$ cat config.mk
export PLATFORM = ihp-sg13g2
export DESIGN_NAME = dma_status_poller
export DESIGN_NICKNAME = d
export VERILOG_FILES = /design/src/rtl/dma_status_poller.sv
export SDC_FILE = /design/constraint.sdc
export NUM_CORES = 1
export LEC_CHECK = 0
export BUFFER_PORTS_ARGS = -buffer_cell sg13g2_buf_4
export CAP_MARGIN = 20
export CORE_ASPECT_RATIO = 1.75
export CORE_MARGIN = 20
export CORE_UTILIZATION = 30
export DETAILED_ROUTE_END_ITERATION = 10
export GPL_TIMING_DRIVEN = 0
export PLACE_DENSITY_LB_ADDON = 0.3
export SKIP_LAST_GASP = 1
export SLEW_MARGIN = 5
export SYNTH_ARGS = -nofsm -noshare
export SYNTH_HDL_FRONTEND = slang
export SYNTH_SLANG_ARGS = --single-unit
$ cat constraint.sdc
create_clock -name clk -period 1.85 [get_ports clk]
set_input_delay 0.0925 -clock clk [delete_from_list [all_inputs] [get_ports clk]]
set_output_delay 0.0925 -clock clk [all_outputs]
set_load 0.05 [all_outputs]
$ cat src/rtl/dma_status_poller.sv
// dma_status_poller
//   Polls an AXI DMA channel status register (MM2S_DMASR / S2MM_DMASR) over
//   an AXI4-Lite read channel until the DMA reports Idle, an error bit, an
//   RRESP error, or the poll budget is exhausted. Reports a one-cycle done
//   pulse with a sticky error code.
// Ports:
//   clk, reset          : clock, synchronous active-high reset
//   start               : one-cycle request; chan_sel/gap_cycles/max_polls
//                         are latched with it (only in IDLE)
//   busy, done          : run in progress / one-cycle completion pulse
//   err, err_code       : sticky result (0 ok, 1 RRESP, 2 DMA error, 3 timeout)
//   last_status         : last status word read
//   poll_cnt            : completed reads in the current run (saturating)
//   M_AXI_AR*, M_AXI_R* : AXI4-Lite read address / read data channels
module dma_status_poller #(
  parameter int          GLOB_ADDR_WIDTH = 32,
  parameter int          GLOB_DATA_WIDTH = 32,
  parameter logic [31:0] DMA_BASE_ADDR   = 32'h0000_0000,
  parameter logic [31:0] MM2S_SR_OFFSET  = 32'h04,
  parameter logic [31:0] S2MM_SR_OFFSET  = 32'h34,
  parameter int          POLL_GAP_WIDTH  = 8,
  parameter int          POLL_CNT_WIDTH  = 16
) (
  input  logic                       clk,
  input  logic                       reset,
  input  logic                       start,
  input  logic                       chan_sel,
  input  logic [POLL_GAP_WIDTH-1:0]  gap_cycles,
  input  logic [POLL_CNT_WIDTH-1:0]  max_polls,
  output logic                       busy,
  output logic                       done,
  output logic                       err,
  output logic [1:0]                 err_code,
  output logic [GLOB_DATA_WIDTH-1:0] last_status,
  output logic [POLL_CNT_WIDTH-1:0]  poll_cnt,
  output logic [GLOB_ADDR_WIDTH-1:0] M_AXI_ARADDR,
  output logic                       M_AXI_ARVALID,
  input  logic                       M_AXI_ARREADY,
  input  logic [GLOB_DATA_WIDTH-1:0] M_AXI_RDATA,
  input  logic [1:0]                 M_AXI_RRESP,
  input  logic                       M_AXI_RVALID,
  output logic                       M_AXI_RREADY
);

  localparam logic [31:0] MM2S_SUM = DMA_BASE_ADDR + MM2S_SR_OFFSET;
  localparam logic [31:0] S2MM_SUM = DMA_BASE_ADDR + S2MM_SR_OFFSET;
  localparam logic [GLOB_ADDR_WIDTH-1:0] MM2S_ADDR = GLOB_ADDR_WIDTH'(MM2S_SUM);
  localparam logic [GLOB_ADDR_WIDTH-1:0] S2MM_ADDR = GLOB_ADDR_WIDTH'(S2MM_SUM);

  typedef enum logic [2:0] {S_IDLE, S_AR, S_R, S_GAP, S_FIN} state_t;

  state_t                    state, state_nx;
  logic [POLL_GAP_WIDTH-1:0] gap_q, gap_cnt;
  logic [POLL_CNT_WIDTH-1:0] max_q, cnt_inc;
  logic                      rd_fin;
  logic [1:0]                rd_code;

  // Outputs decoded straight from the state register: glitch-free, and
  // ARVALID/RREADY are mutually exclusive by construction.
  assign M_AXI_ARVALID = (state == S_AR);
  assign M_AXI_RREADY  = (state == S_R);
  assign busy          = (state == S_AR) || (state == S_R) || (state == S_GAP);
  assign done          = (state == S_FIN);

  assign cnt_inc = (&poll_cnt) ? poll_cnt : poll_cnt + POLL_CNT_WIDTH'(1);

  // Evaluation of the returned status word; order encodes priority, so an
  // error bit wins over Idle and RRESP wins over everything.
  always_comb begin
    rd_fin  = 1'b0;
    rd_code = 2'd0;
    if (M_AXI_RRESP != 2'b00) begin
      rd_fin  = 1'b1;
      rd_code = 2'd1;
    end else if (|M_AXI_RDATA[6:4]) begin
      rd_fin  = 1'b1;
      rd_code = 2'd2;
    end else if (M_AXI_RDATA[1]) begin
      rd_fin  = 1'b1;
      rd_code = 2'd0;
    end else if ((max_q != '0) && (cnt_inc == max_q)) begin
      rd_fin  = 1'b1;
      rd_code = 2'd3;
    end
  end

  always_comb begin
    state_nx = state;
    unique case (state)
      S_IDLE: if (start) state_nx = S_AR;
      S_AR:   if (M_AXI_ARREADY) state_nx = S_R;
      S_R:    if (M_AXI_RVALID) begin
                if (rd_fin)            state_nx = S_FIN;
                else if (gap_q == '0)  state_nx = S_AR;
                else                   state_nx = S_GAP;
              end
      // <= 1 rather than == 1 so a zero count can never wedge the FSM
      S_GAP:  if (gap_cnt <= POLL_GAP_WIDTH'(1)) state_nx = S_AR;
      S_FIN:  state_nx = S_IDLE;
      default: state_nx = S_IDLE;
    endcase
  end

  always_ff @(posedge clk) begin
    if (reset) begin
      state        <= S_IDLE;
      M_AXI_ARADDR <= '0;
      gap_q        <= '0;
      max_q        <= '0;
      gap_cnt      <= '0;
      poll_cnt     <= '0;
      last_status  <= '0;
      err          <= 1'b0;
      err_code     <= 2'd0;
    end else begin
      state <= state_nx;
      unique case (state)
        S_IDLE: if (start) begin
          // Address is fixed for the whole run, so it is trivially stable
          // while ARVALID is high.
          M_AXI_ARADDR <= chan_sel ? S2MM_ADDR : MM2S_ADDR;
          gap_q        <= gap_cycles;
          max_q        <= max_polls;
          poll_cnt     <= '0;
          err          <= 1'b0;
          err_code     <= 2'd0;
        end
        S_R: if (M_AXI_RVALID) begin
          last_status <= M_AXI_RDATA;
          poll_cnt    <= cnt_inc;
          if (rd_fin) begin
            // Result lands on the FIN transition so err is valid with done.
            err_code <= rd_code;
            err      <= (rd_code != 2'd0);
          end else begin
            gap_cnt  <= gap_q;
          end
        end
        S_GAP: gap_cnt <= gap_cnt - POLL_GAP_WIDTH'(1);
        default: ;
      endcase
    end
  end

endmodule

# Word-level counts from Yosys, hierarchy flattened
# Cells that the tools add are included.
totals:
  ff_bits: 118
  in_bits: 64
  word_cells: 72
op_classes:
  n_addsub: 2
  magnitude_cmp: 1
  n_eq_ne: 11
  muxes: 31
  reduce_logical: 18
op_table:
  columns: ["op", "count"]
  rows:
  - ["$mux W16", 3]
  - ["$pmux W16 S2", 1]
  - ["$add A16 B1 Y16 const B", 1]
  - ["$eq A16 B16 Y1", 1]
  - ["$mux W2", 8]
  - ["$mux W8", 2]
  - ["$pmux W8 S2", 1]
  - ["$reduce_and A16 Y1", 1]
  - ["$reduce_bool A16 Y1", 1]
  - ["$mux W3", 5]
  - ["$pmux W3 S4", 1]
  - ["$le A8 B1 Y1 const B", 1]
  - ["$logic_not A8 Y1", 1]
  - ["$reduce_and A4 Y1", 2]
  - ["$reduce_bool A2 Y1", 4]
  - ["$sub A8 B1 Y8 const B", 1]
  - ["$mux W1", 7]
  - ["$eq A3 B2 Y1 const B", 2]
  - ["$mux W6", 1]
  - ["$ne A2 B1 Y1 const B", 3]
  - ["$ne A2 B2 Y1 const B", 3]
  - ["$reduce_and A3 Y1", 2]
  - ["$pmux W2 S2", 1]
  - ["$reduce_and A2 Y1", 2]
  - ["7 further kinds", 8]

# Logic depth before layout (Yosys ltp)
# Gate-level depths: netlist of run 1.
logic_depth:
  depth_word: 12
  ltp_mapped: 15
  depth_no_buf: 9

# Least setup slack after synthesis of run 1
# OpenSTA, ideal clock, no wires.
synth_timing:
  path_kind: "reg2reg"
  start: "reg poll_cnt[10]"
  end: "reg gap_cnt[0]"
  setup_ns: 0.138
  arrival_time_ns: 1.952
  path_slack_ns: -0.240
  stages_incl_launch_ff: 12
  path_buffers: 2
  period_less_slack_ns: 2.090
  path_cell_list: "dfrbpq_1 buf_8 nand4_1 nor4_2 nor3_1 nor4_1 and4_1 nand4_1 or2_1 buf_4 a21o_1 a221oi_1"
synth_via:
  elab_chain_cells: 10
  word_cells_on_any_way: 11
synth_lines:
  columns: ["item", "line_no", "text"]
  rows:
  - ["from (decl)", "35", "output logic [POLL_CNT_WIDTH-1:0] poll_cnt,"]
  - ["from (signal assigned)", "130", "poll_cnt <= cnt_inc;"]
  - ["$add A16 B1 Y16 / $reduce_and A16 Y1 (equally long branches)", "65", "assign cnt_inc = (&poll_cnt) ? poll_cnt : poll_cnt + POLL_CNT_WIDTH'(1);"]
  - ["$mux W16 (*)", "65", null]
  - ["$eq A16 B16 Y1 (*)", "81", "end else if ((max_q != '0) && (cnt_inc == max_q)) begin"]
  - ["$logic_and A1 B1 Y1 (*)", "81", null]
  - ["$mux W1 (*)", "81", null]
  - ["$mux W1 (*)", "78", "end else if (M_AXI_RDATA[1]) begin"]
  - ["$mux W1 (*)", "75", "end else if (|M_AXI_RDATA[6:4]) begin"]
  - ["$mux W1 (*)", "72", "if (M_AXI_RRESP != 2'b00) begin"]
  - ["$ne A2 B2 Y1 (no line) (*)", null, null]
  - ["$reduce_and A3 Y1 (no line) (*)", null, null]
  - ["to (signal assigned)", "136", "gap_cnt <= gap_q;"]
  - ["to (signal assigned)", "139", "S_GAP: gap_cnt <= gap_cnt - POLL_GAP_WIDTH'(1);"]
  - ["to (decl)", "53", "logic [POLL_GAP_WIDTH-1:0] gap_q, gap_cnt;"]
# Mark *: on every way between the ends. The rest lies on a longest branch, timed or not.
# A chain may end at the register's enable or synchronous reset.

# Worst setup path in the final report of run 1
layout_timing:
  start: "reg poll_cnt[1]"
  end: "reg gap_cnt[2]"
# The elaborated chain is that of the path after synthesis.

==> results of run 1 <==
## cell type report
type / instances / share of cell area (%)
Tie cell: 117 / 5.84
Sequential cell: 88 / 29.8
Multi-Input combinational cell: 457 / 29.2
Clock buffer: 24 / 5.51
Timing Repair Buffer: 247 / 23.7
Clock inverter: 8 / 0.300
Inverter: 17 / 0.637
Buffer: 82 / 5.06
## layout by cell type (no fill, tap or decap), drive strengths merged
master,n
a21o,6
a21oi,83
a221oi,6
a22oi,13
and2,11
and3,11
and4,7
buf,296
dfrbpq,88
dlygate4sd3,57
inv,25
mux2,4
nand2,142
nand2b,12
nand3,21
nand3b,8
nand4,11
nor2,38
nor2b,6
nor3,17
nor4,12
o21ai,33
or2,2
or3,1
or4,1
tiehi,88
tielo,29
xnor2,12
## worst max-delay path, stage by stage, from the launching register on
cell             delay (ns)
sg13g2_dfrbpq_2        0.19
sg13g2_buf_8           0.08
sg13g2_buf_16          0.07
sg13g2_nand4_1         0.10
sg13g2_buf_2           0.12
sg13g2_buf_8           0.08
sg13g2_nor4_2          0.24
sg13g2_mux2_1          0.22
sg13g2_a221oi_1        0.20
sg13g2_nand4_1         0.21
sg13g2_buf_2           0.13
sg13g2_o21ai_1         0.08
sg13g2_buf_2           0.14
sg13g2_nand3b_1        0.10
sg13g2_a21oi_1         0.09
## stage by stage
| stage | setup slack [ns] | utilization (%) | setup TNS [ns] | hold slack (ns) | total power [mW] |
|---|---|---|---|---|---|
| 6_report | -0.332 | 47.4 | -4.17 | 0.0472 | 5.94 |
| 3_5_place_dp | -0.957 | 39.9 | -18.28 | 0.266 | 3.82 |
| 3_3_place_gp | -0.450 | 39.0 | -6.02 | 0.263 | 3.77 |
| 5_1_grt | -0.449 | 47.4 | -5.78 | 0.0226 | 6.16 |
| 2_1_floorplan | -0.125 | - | -1.16 | 0.198 | 3.44 |
| 4_1_cts | -0.317 | 46.9 | -3.89 | 0.0226 | 5.95 |
## worst max path at each step
stage,depth (start not counted),to,slack (ns),from
floorplan,10,gap_cnt[0]$_SDFFE_PP0P_,-0.12,poll_cnt[7]$_SDFFE_PP0P_
global placement,11,gap_cnt[2]$_SDFFE_PP0P_,-0.45,poll_cnt[7]$_SDFFE_PP0P_
detailed placement,18,state[1]$_SDFFE_PP0P_,-0.96,poll_cnt[1]$_SDFFE_PP0P_
CTS,14,gap_cnt[2]$_SDFFE_PP0P_,-0.32,poll_cnt[0]$_SDFFE_PP0P_
global route,18,gap_cnt[5]$_SDFFE_PP0P_,-0.45,poll_cnt[0]$_SDFFE_PP0P_
finish,14,gap_cnt[2]$_SDFFE_PP0P_,-0.33,poll_cnt[1]$_SDFFE_PP0P_
## where the power goes
part,switching [mW],internal [mW],total [mW]
clock,0.645,1.35,2.00
sequential,0.0691,2.77,2.84
combinational,0.640,0.461,1.10
total,1.35,4.58,5.94
## flip-flops by register name (all words and copies together) (netlist names)
register / cells
max_q: 16
poll_cnt: 16
last_status: 32
M_AXI_ARADDR: 2
err_code: 2
gap_q: 8
state: 3
gap_cnt: 8
err: 1
## per-layer routing
| layer | GRT usage (%) | vias to the layer above |
|---|---|---|
| Metal1 | - | 2893 |
| Metal2 | 22.1 | 2514 |
| Metal3 | 9.89 | 167 |
| Metal4 | 0.405 | 0 |
| Metal5 | 0 | - |
## cell families (layout without fill, tap and decap cells)
group,Yosys count,after routing,share of synthesized area (%)
flops,88,88,46.1
mux,4,4,0.775
xor+xnor,12,12,1.86
simple gates,300,300,27.5
compound gates,141,141,14.5
buf+inv,103,378,9.15
other cells,2,117,0.155
## repair_timing
action | in CTS | in global routing
hold buffers | 57 | 0
gates resized for setup | 38 | 17
pin swaps | 20 | 16
endpoints found under the hold margin | 57 | 0
setup endpoints to repair | 53 | 61
setup buffers | 22 | 9
==> results by group, run 1 <==
Place
  – Post-Place Cells: 924
  – Count of input and output buffers: 120
  – Final RePlAce weighted congestion: 0.560
  – Half-perimeter wire length of the detailed placement result: 21300 um
  – Post-Place Cell Area: 12200 um2

Worst setup path
  – Depth of the worst register-to-register path: 14
  – CP Capture Type: flop
  – Critical Path Fanout Max: 8
  – Launch point of the worst reg-to-reg path: poll_cnt[1]$_SDFFE_PP0P_
  – Setup slack of the most critical reg-to-reg path: -0.33 ns
  – Critical path data arrival time: 2.35 ns
  – Startpoint type of the worst setup path: flop
  – Category of the critical setup timing path: flop to flop
  – Required time worst endpoint: 2.02 ns
  – Destination of the worst register-to-register timing path: gap_cnt[2]$_SDFFE_PP0P_

Worst hold path
  – Startpoint of the worst hold path: start
  – Number of instances on the worst hold path: 3
  – Worst-case hold path end point: state[1]$_SDFFE_PP0P_
  – Class of the most critical hold timing path: input pin to flop

Final layout
  – Multi-input gate area: 4240 um2
  – Ratio of cells with drive above 1 in the final layout: 20.0%
  – Sequential cell area: 4330 um2
  – Synthesis-to-finish area growth: 55.2%
  – Number of diodes added for antenna fixing: 0
  – Number of fill cells in the layout: 1856
  – Number of cells in the finished layout apart from fillers: 1040
  – Post-route design area: 14500 um2
  – # nets final: 1091

Clock network
  – Clock edge transition at the registers on the reported setup and hold paths: 0.03 ns
  – Clk Tree Root Cell: sg13g2_buf_8
  – Number of buffers created by CTS: 17
  – H-tree Lvls: 4
  – Clock Path Buffers: 2
  – Latest clock arrival within the worst-skew pair: 0.30 ns
  – Clock sink total: 88
  – Clock tree from TritonCTS: built

Global route
  – Number of antenna violations at the first check in global routing: 0
  – Global-route wire length before repair: 40300 um
  – Vias in the first global route: 5583
  – Total global-route track usage: 7.71%
  – Global route overflow: 0
  – Largest net degree at the start of global routing: 17

Logic synthesis
  – Post-Synthesis Cell Area: 9360 um2
  – Post-Synthesis Mean Instance Area: 14.4 um2
  – Synth cell count leaders: sg13g2_nand2_1 (142), sg13g2_dfrbpq_1 (88), sg13g2_a21oi_1 (83)
  – Yosys reg bits: 88
  – Distinct cell type count of the synthesized netlist: 31
  – Post-synth top area share: 46.1%
  – Biggest area consumer among synthesized cells: sg13g2_dfrbpq_1
  – Share of the yosys chip area belonging to registers: 46.1%
  – Cell with the most instances after synthesis: sg13g2_nand2_1
  – Dominant cells by area after synthesis: sg13g2_dfrbpq_1 (46%), sg13g2_nand2_1 (11%), sg13g2_a21oi_1 (8.0%), sg13g2_buf_1 (5.3%), sg13g2_o21ai_1 (3.2%)
  – Ys Warns: 1
  – Instance count of the mapped netlist: 650
  – Most instantiated flip-flop cell in the synthesis netlist: sg13g2_dfrbpq_1

Die
  – Initial Utilization: 30.5%
  – Die boundary height: 274 um
  – I/O pin count: 151
  – Full die area: 47500 um2
  – Width of the chip: 174 um
  – CORE AREA: 30700 um2
  – Tap cell instance count: 0
  – Number of placement rows: 61

Drt
  – Final wirelength: 26800 um
  – WL per Instance: 25.8 um
  – Detail Route Metal3 WL: 9920 um
  – Top routing layer in use: Metal4
  – First-iteration detailed-routing DRC count: 366
  – Number of vias in the routed layout: 5574
  – Metal4 wire length: 1480 um
  – Drt first pass iters: 4
  – Residual DRC: 0
  – Metal2 wire length: 15400 um
  – Vias per cell: 5.36
  – Remaining antenna violation count after routing: 0

Timing
  – Pins over their fanout limit: 1
  – Shortest clock period the worst path allows after layout: 2.18 ns
  – Final worst-path setup slack: -0.332 ns
  – Upper clock frequency limit: 458 MHz
  – Unrepaired setup endpoints after global routing: true
  – Relative slew slack: 84.1%
  – Post-Route Skew: 0.0140 ns
  – Number of endpoints failing setup at the final stage: 14
  – Number of endpoints with negative hold slack in the final report: 0
  – Final cycle utilization of the critical path: 118%
  – Max-slew violations: 0
  – Worst Tran Pin Value: 0.399 ns

Pwr
  – Maximum resistive drop on vdd: 0.00642 V
  – PD cells: 409 nW/um2
  – Leakage power figure: 1100 nW

Run status
  – Violations in the final reports: max-fanout violations, negative setup slack
  – Outcome: finished with violations

Job
  – Max-capacitance violation count: 0
No activity file was read; power rests on OpenSTA's default activity.
==> inputs of run 2 (changes only) <==
ABC_AREA = 1   (was default)
==> results by group, run 2 <==
Run status
  – Outcome: finished with violations (unchanged)
  – Violations in the final reports: max-fanout violations, negative setup slack (unchanged)

Die
  – Width of the chip: 167 um (was 174 um)
  – Tap cell instance count: 0 (unchanged)
  – Full die area: 44000 um2 (was 47500 um2)
  – Die boundary height: 263 um (was 274 um)
  – Initial Utilization: 30.6% (was 30.5%)
  – Number of placement rows: 58 (was 61)
  – CORE AREA: 27900 um2 (was 30700 um2)
  – I/O pin count: 151 (unchanged)

Final layout
  – Biggest register: last_status (unchanged)
  – # nets final: 1048 (was 1091)
  – Largest regs: last_status (32), max_q (16), poll_cnt (16) (unchanged)
  – Ratio of cells with drive above 1 in the final layout: 20.8% (was 20.0%)
  – Post-route design area: 13600 um2 (was 14500 um2)
  – Number of flip-flops in the largest register: 32 (unchanged)
  – Synthesis-to-finish area growth: 59.9% (was 55.2%)
  – Number of cells in the finished layout apart from fillers: 990 (was 1040)
  – Number of diodes added for antenna fixing: 0 (unchanged)
  – Most frequent cells in the layout: sg13g2_buf_1 (121), sg13g2_buf_4 (121), sg13g2_inv_1 (90) (was sg13g2_nand2_1 (139), sg13g2_buf_4 (125), sg13g2_buf_1 (112))
  – Core utilization of the finished layout: 48.9% (was 47.4%)

Clock network
  – H-tree Lvls: 4 (unchanged)
  – Latest clock arrival within the worst-skew pair: 0.30 ns (about the same)
  – Number of buffers created by CTS: 17 (unchanged)
  – Clock Path Buffers: 2 (unchanged)
  – Clock tree from TritonCTS: built (unchanged)
  – Clock sink total: 88 (unchanged)
  – Clk Tree Root Cell: sg13g2_buf_8 (unchanged)
  – Clock edge transition at the registers on the reported setup and hold paths: 0.03 ns (about the same)

Worst setup path
  – Category of the critical setup timing path: flop to flop (unchanged)
  – Largest delay share family, worst path: simple AND/OR/NAND/NOR gates (unchanged)
  – Critical Path Fanout Max: 8 (unchanged)
  – Series of cell instances along the critical path: inv_2 > nor3_2 > nand4_1 > nor3_2 > nand4_1 > buf_2 > nor3_2 > nand3_1 > buf_8 > buf_16 > buf_16 > nand3_1 > nand2_1 > nor2_2 > nand2_2 > nor2_2 > nand2_2 > nand3_1 > nand2_2 > buf_8 > buf_16 > o21ai_1 > a21oi_1 (was buf_8 > buf_16 > nand4_1 > buf_2 > buf_8 > nor4_2 > mux2_1 > a221oi_1 > nand4_1 > buf_2 > o21ai_1 > buf_2 > nand3b_1 > a21oi_1)
  – Launch point of the worst reg-to-reg path: poll_cnt[2]$_SDFFE_PP0P_ (was poll_cnt[1]$_SDFFE_PP0P_)
  – Required time worst endpoint: 2.02 ns (about the same)
  – CP bufs+invs: 7 (was 6)
  – Biggest cell delay along the critical path: 0.20 ns (was 0.24 ns)
  – CP Capture Type: flop (unchanged)
  – Startpoint type of the worst setup path: flop (unchanged)
  – Slowest cell on crit path: sg13g2_dfrbpq_2 (was sg13g2_nor4_2)
  – Destination of the worst register-to-register timing path: gap_cnt[6]$_SDFFE_PP0P_ (was gap_cnt[2]$_SDFFE_PP0P_)
  – Depth of the worst register-to-register path: 23 (was 14)
  – Setup slack of the most critical reg-to-reg path: -0.64 ns (was -0.33 ns)
  – Critical path data arrival time: 2.67 ns (was 2.35 ns)

Global route
  – Number of antenna violations at the first check in global routing: 0 (unchanged)
  – Largest net degree at the start of global routing: 17 (unchanged)
  – Global-route wire length before repair: 36600 um (was 40300 um)
  – Vias in the first global route: 5239 (was 5583)
  – Global route overflow: 0 (unchanged)
  – Total global-route track usage: 7.56% (was 7.71%)

Logic synthesis
  – Share of the yosys chip area belonging to registers: 50.6% (was 46.1%)
  – Biggest area consumer among synthesized cells: sg13g2_dfrbpq_1 (unchanged)
  – Cell with the most instances after synthesis: sg13g2_nand2_1 (unchanged)
  – Synth cell count leaders: sg13g2_nand2_1 (96), sg13g2_dfrbpq_1 (88), sg13g2_a21oi_1 (85) (was sg13g2_nand2_1 (142), sg13g2_dfrbpq_1 (88), sg13g2_a21oi_1 (83))
  – Ys Warns: 1 (unchanged)
  – Dominant cells by area after synthesis: sg13g2_dfrbpq_1 (51%), sg13g2_a21oi_1 (9.0%), sg13g2_o21ai_1 (8.2%), sg13g2_nand2_1 (8.2%), sg13g2_inv_1 (5.4%) (was sg13g2_dfrbpq_1 (46%), sg13g2_nand2_1 (11%), sg13g2_a21oi_1 (8.0%), sg13g2_buf_1 (5.3%), sg13g2_o21ai_1 (3.2%))
  – Post-Synthesis Mean Instance Area: 14.2 um2 (was 14.4 um2)
  – Post-Synthesis Cell Area: 8530 um2 (was 9360 um2)
  – Distinct cell type count of the synthesized netlist: 25 (was 31)
  – Post-synth top area share: 50.6% (was 46.1%)
  – Instance count of the mapped netlist: 601 (was 650)
  – Yosys reg bits: 88 (unchanged)
  – Most instantiated flip-flop cell in the synthesis netlist: sg13g2_dfrbpq_1 (unchanged)

Timing
  – Final worst-path setup slack: -0.644 ns (was -0.332 ns)
  – Worst Tran Pin Value: 0.262 ns (was 0.399 ns)
  – Post-Route Skew: 0.00575 ns (was 0.0140 ns)
  – Number of endpoints with negative hold slack in the final report: 0 (unchanged)
  – Max-slew violations: 0 (unchanged)
  – Pins over their fanout limit: 1 (unchanged)
  – Unrepaired setup endpoints after global routing: true (unchanged)
  – Shortest clock period the worst path allows after layout: 2.49 ns (was 2.18 ns)
  – Final cycle utilization of the critical path: 135% (was 118%)
  – Upper clock frequency limit: 401 MHz (was 458 MHz)
  – Number of endpoints failing setup at the final stage: 15 (was 14)
  – Relative slew slack: 89.5% (was 84.1%)

Place
  – Post-placement setup slack: -1.23 ns (was -0.957 ns)
  – Final RePlAce weighted congestion: 0.579 (was 0.560)
  – Post-Place Cell Area: 11300 um2 (was 12200 um2)
  – Post-Place Cells: 866 (was 924)
  – Half-perimeter wire length of the detailed placement result: 18100 um (was 21300 um)
  – Count of input and output buffers: 120 (unchanged)

Drt
  – Detail Route Metal3 WL: 10300 um (was 9920 um)
  – Metal4 wire length: 1220 um (was 1480 um)
  – Number of vias in the routed layout: 5069 (was 5574)
  – Final wirelength: 23700 um (was 26800 um)
  – Drt first pass iters: 5 (was 4)
  – WL per Instance: 24.0 um (was 25.8 um)
  – First-iteration detailed-routing DRC count: 278 (was 366)
  – Vias per cell: 5.12 (was 5.36)
  – Residual DRC: 0 (unchanged)
  – Metal2 wire length: 12200 um (was 15400 um)
  – Remaining antenna violation count after routing: 0 (unchanged)

Worst hold path
  – Number of instances on the worst hold path: 3 (unchanged)
  – Worst-case hold path end point: gap_q[3]$_SDFFE_PP0P_ (was state[1]$_SDFFE_PP0P_)
  – Startpoint of the worst hold path: gap_cycles[3] (was start)
  – Class of the most critical hold timing path: input pin to flop (unchanged)

Pwr
  – PD cells: 513 nW/um2 (was 409 nW/um2)
  – Maximum resistive drop on vdd: 0.00933 V (was 0.00642 V)
  – Leakage power figure: 986 nW (was 1100 nW)

Job
  – Max-capacitance violation count: 0 (unchanged)
[run 2: cells by family after synthesis]
| group | count (synthesis) | synth area share, % |
|---|---|---|
| simple gates | 184 | 17.6 |
| compound gates | 171 | 18.4 |
| buf+inv | 146 | 11.5 |
| flops | 88 | 50.6 |
| xor+xnor | 10 | 1.70 |
| other cells | 2 | 0.170 |
[run 2: how the worst max path moves through the flow]
| stage | startpoint | endpoint | cells after the start |
|---|---|---|---|
| after floorplan | poll_cnt[0]$_SDFFE_PP0P_ | gap_cnt[6]$_SDFFE_PP0P_ | 21 |
| after global placement | poll_cnt[0]$_SDFFE_PP0P_ | gap_cnt[7]$_SDFFE_PP0P_ | 21 |
| after detailed placement | poll_cnt[0]$_SDFFE_PP0P_ | gap_cnt[7]$_SDFFE_PP0P_ | 23 |
| after CTS | poll_cnt[0]$_SDFFE_PP0P_ | gap_cnt[7]$_SDFFE_PP0P_ | 22 |
| after global routing | poll_cnt[2]$_SDFFE_PP0P_ | gap_cnt[6]$_SDFFE_PP0P_ | 26 |
| final | poll_cnt[2]$_SDFFE_PP0P_ | gap_cnt[6]$_SDFFE_PP0P_ | 23 |
[run 2: area by class of cell]
type / count / area, um2
buffer: 61 / 533
inverter: 84 / 461
sequential: 88 / 4320
fill: 1675 / 14300
tie: 117 / 849
clock inverter: 8 / 43.5
clock buffer: 17 / 749
timing repair buffer: 250 / 3320
multi-input combinational: 365 / 3350
[run 2: metrics by stage]
step / TNS (ns) / hold WS (ns) / power (mW)
final: -8.98 / 0.0167 / 6.99
after global placement: -10.94 / 0.256 / 4.86
after detailed placement: -16.36 / 0.257 / 4.94
after CTS: -8.99 / 0.00351 / 7.00
after global routing: -12.06 / 0.00471 / 7.32
after floorplan: -5.39 / 0.191 / 4.29
[run 2: report_power, final]
part	internal, mW	switching (mW)	total (mW)
registers	3.10	0.145	3.24
logic	0.679	1.15	1.83
clock network	1.31	0.609	1.92
[run 2: metal layers]
layer   up-vias  part of all wire, %  track usage, %
Metal2     2233                   51            19.6
Metal4        0                  5.1           0.279
Metal3      181                   44            11.4
Metal1     2655                    -               -
Metal5        -                    0               0
[run 2: timing repair]
| action | in CTS | in global routing |
|---|---|---|
| setup buffers | 51 | 9 |
| cloned | 0 | 0 |
| gates resized for setup | 26 | 30 |
| setup endpoints to repair | 31 | 54 |
| pin swaps | 21 | 24 |
| endpoints found under the hold margin | 54 | 0 |
| hold buffers | 54 | 0 |
[run 2: tightest hold or removal path: stages]
cell and delay [ns]:
sg13g2_buf_4 0.06, sg13g2_o21ai_1 0.09, sg13g2_a21oi_1 0.03
==> inputs of run 3 (changes only) <==
HOLD_SLACK_MARGIN = 0.08   (was default)
PLACE_DENSITY = 0.56   (was default)
PLACE_DENSITY_LB_ADDON = default   (was 0.3)
REMOVE_ABC_BUFFERS = 1   (was default)
==> results by group, run 3 (synthesis results as in run 2) <==
Drt
  – Remaining antenna violation count after routing: 0 (unchanged)
  – Drt first pass iters: 4 (was 5)
  – Final wirelength: 22200 um (was 23700 um)
  – Number of vias in the routed layout: 4655 (was 5069)
  – WL per Instance: 23.7 um (was 24.0 um)
  – Vias per cell: 4.97 (was 5.12)
  – Residual DRC: 0 (unchanged)
  – First-iteration detailed-routing DRC count: 207 (was 278)

Job
  – Max-capacitance violation count: 0 (unchanged)

Timing
  – Worst hold slack across all endpoints: 0.140 ns (was 0.0167 ns)
  – Pins over their fanout limit: 1 (unchanged)
  – Unrepaired setup endpoints after global routing: true (unchanged)
  – Relative slew slack: 86.0% (was 89.5%)
  – Worst Tran Pin Value: 0.351 ns (was 0.262 ns)
  – Upper clock frequency limit: 416 MHz (was 401 MHz)
  – Final cycle utilization of the critical path: 130% (was 135%)
  – Post-Route Skew: 0.00440 ns (was 0.00575 ns)
  – Number of endpoints with negative hold slack in the final report: 0 (unchanged)
  – Max-slew violations: 0 (unchanged)
  – Number of endpoints failing setup at the final stage: 14 (was 15)
  – Shortest clock period the worst path allows after layout: 2.41 ns (was 2.49 ns)
  – Final worst-path setup slack: -0.556 ns (was -0.644 ns)

Global route
  – Vias in the first global route: 4806 (was 5239)
  – Global route overflow: 0 (unchanged)
  – Total global-route track usage: 6.91% (was 7.56%)
  – Largest net degree at the start of global routing: 17 (unchanged)
  – Number of antenna violations at the first check in global routing: 0 (unchanged)
  – Global-route wire length before repair: 33400 um (was 36600 um)

Pwr
  – Leakage power figure: 1010 nW (was 986 nW)
  – Maximum resistive drop on vdd: 0.0107 V (was 0.00933 V)
  – PD cells: 528 nW/um2 (was 513 nW/um2)

Final layout
  – # nets final: 995 (was 1048)
  – Number of diodes added for antenna fixing: 0 (unchanged)
  – Number of flip-flops in the largest register: 32 (unchanged)
  – Commonest non-fill, non-tap cell in the layout: sg13g2_buf_4
  – Biggest register: last_status (unchanged)
  – Synthesis-to-finish area growth: 54.5% (was 59.9%)
  – Largest regs: last_status (32), max_q (16), poll_cnt (16) (unchanged)
  – Core utilization of the finished layout: 47.2% (was 48.9%)
  – Most frequent cells in the layout: sg13g2_buf_4 (124), sg13g2_inv_1 (90), sg13g2_tiehi (88) (was sg13g2_buf_1 (121), sg13g2_buf_4 (121), sg13g2_inv_1 (90))
  – Ratio of cells with drive above 1 in the final layout: 21.2% (was 20.8%)

Clock network
  – Latest clock arrival within the worst-skew pair: 0.30 ns (about the same)
  – Clock Path Buffers: 2 (unchanged)
  – H-tree Lvls: 4 (unchanged)
  – Clock sink total: 88 (unchanged)
  – Clock edge transition at the registers on the reported setup and hold paths: 0.03 ns (about the same)
  – Number of buffers created by CTS: 17 (unchanged)
  – Clk Tree Root Cell: sg13g2_buf_8 (unchanged)
  – Clock tree from TritonCTS: built (unchanged)

Worst setup path
  – Category of the critical setup timing path: flop to flop (unchanged)
  – Required time worst endpoint: 2.02 ns (about the same)
  – Launch point of the worst reg-to-reg path: poll_cnt[1]$_SDFFE_PP0P_ (was poll_cnt[2]$_SDFFE_PP0P_)
  – Setup slack of the most critical reg-to-reg path: -0.56 ns (was -0.64 ns)
  – Depth of the worst register-to-register path: 22 (was 23)
  – Startpoint type of the worst setup path: flop (unchanged)
  – CP Capture Type: flop (unchanged)
  – Destination of the worst register-to-register timing path: gap_cnt[2]$_SDFFE_PP0P_ (was gap_cnt[6]$_SDFFE_PP0P_)
  – Critical path data arrival time: 2.58 ns (was 2.67 ns)
  – Critical Path Fanout Max: 8 (unchanged)

Place
  – Final RePlAce weighted congestion: 0.539 (was 0.579)
  – Half-perimeter wire length of the detailed placement result: 16800 um (was 18100 um)
  – Count of input and output buffers: 121 (was 120)

Die
  – Width of the chip: 167 um (unchanged)
  – CORE AREA: 27900 um2 (unchanged)
  – I/O pin count: 151 (unchanged)
  – Full die area: 44000 um2 (unchanged)
  – Initial Utilization: 30.6% (unchanged)
  – Die boundary height: 263 um (unchanged)
  – Tap cell instance count: 0 (unchanged)
  – Number of placement rows: 58 (unchanged)

Worst hold path
  – Class of the most critical hold timing path: input pin to flop (unchanged)
  – Startpoint of the worst hold path: M_AXI_ARREADY (was gap_cycles[3])
  – Number of instances on the worst hold path: 4 (was 3)
  – Worst-case hold path end point: state[1]$_SDFFE_PP0P_ (was gap_q[3]$_SDFFE_PP0P_)

Run status
  – Violations in the final reports: max-fanout violations, negative setup slack (unchanged)
  – Outcome: finished with violations (unchanged)
[run 3: repair_timing]
action	in CTS	in global routing
endpoints found under the setup margin	43	28
pin swaps	17	18
hold buffers	59	0
gates resized for setup	36	20
setup buffers	27	7
hold endpoints to repair	59	0
[run 3: metal layers]
metal | up-vias | wire, um | track usage, %
Metal5 | - | 0 | 0
Metal4 | 0 | 518 | 0
Metal3 | 80 | 9600 | 10.4
Metal2 | 2037 | 12100 | 18.1
Metal1 | 2538 | - | -
[run 3: how the worst max path moves through the flow]
stage / start / to / cells past startpoint
3_5_place_dp: poll_cnt[1]$_SDFFE_PP0P_ / gap_cnt[2]$_SDFFE_PP0P_ / 21
5_1_grt: poll_cnt[1]$_SDFFE_PP0P_ / gap_cnt[2]$_SDFFE_PP0P_ / 23
2_1_floorplan: state[1]$_SDFFE_PP0P_ / err_code[1]$_SDFFE_PP0P_ / 8
4_1_cts: poll_cnt[1]$_SDFFE_PP0P_ / gap_cnt[2]$_SDFFE_PP0P_ / 22
3_3_place_gp: state[1]$_SDFFE_PP0P_ / err$_SDFFE_PP0P_ / 8
6_report: poll_cnt[1]$_SDFFE_PP0P_ / gap_cnt[2]$_SDFFE_PP0P_ / 22
[run 3: layout make-up]
type                            instances  area, um2
Clock buffer                           17        749
Clock inverter                          8       43.5
Fill cell                            1703      14700
Inverter                               84        461
Multi-Input combinational cell        365       3350
Sequential cell                        88       4320
Tie cell                              117        849
Timing Repair Buffer                  258       3400
[run 3: through the flow]
| stage | area [um2] | setup TNS, ns | cells | setup WS (ns) | power [mW] |
|---|---|---|---|---|---|
| 4_1_cts | 13000 | -6.52 | 932 | -0.518 | 6.99 |
| 6_report | 13200 | -7.22 | 937 | -0.556 | 6.95 |
| 3_3_place_gp | 10600 | -153.85 | 775 | -3.39 | 4.81 |
| 5_1_grt | 13200 | -10.02 | 937 | -0.759 | 7.27 |
| 3_5_place_dp | 10900 | -23.28 | 822 | -1.24 | 4.88 |
| 2_1_floorplan | 8830 | -95.01 | 654 | -2.05 | 4.23 |
[run 3: report_power, final]
part           switching, mW  internal (mW)
combinational           1.12          0.648
clock                  0.640           1.31
sequential             0.136           3.10
[run 3: critical path, stage by stage (launching register included)]
cell and delay, ns:
sg13g2_dfrbpq_2 0.20, sg13g2_nand2_2 0.06, sg13g2_nor3_2 0.12, sg13g2_nand4_1 0.15
sg13g2_buf_4 0.12, sg13g2_nor3_2 0.10, sg13g2_nand4_1 0.12, sg13g2_buf_2 0.12
sg13g2_nor3_2 0.09, sg13g2_nand3_1 0.09, sg13g2_buf_4 0.12, sg13g2_buf_4 0.11
sg13g2_nand3_1 0.06, sg13g2_nand2_1 0.07, sg13g2_nor2_2 0.07, sg13g2_nand2_2 0.06
sg13g2_nor2_2 0.10, sg13g2_nand2_2 0.08, sg13g2_nand3_1 0.10, sg13g2_nand2_2 0.11
sg13g2_buf_8 0.11, sg13g2_o21ai_1 0.08, sg13g2_a21oi_1 0.05
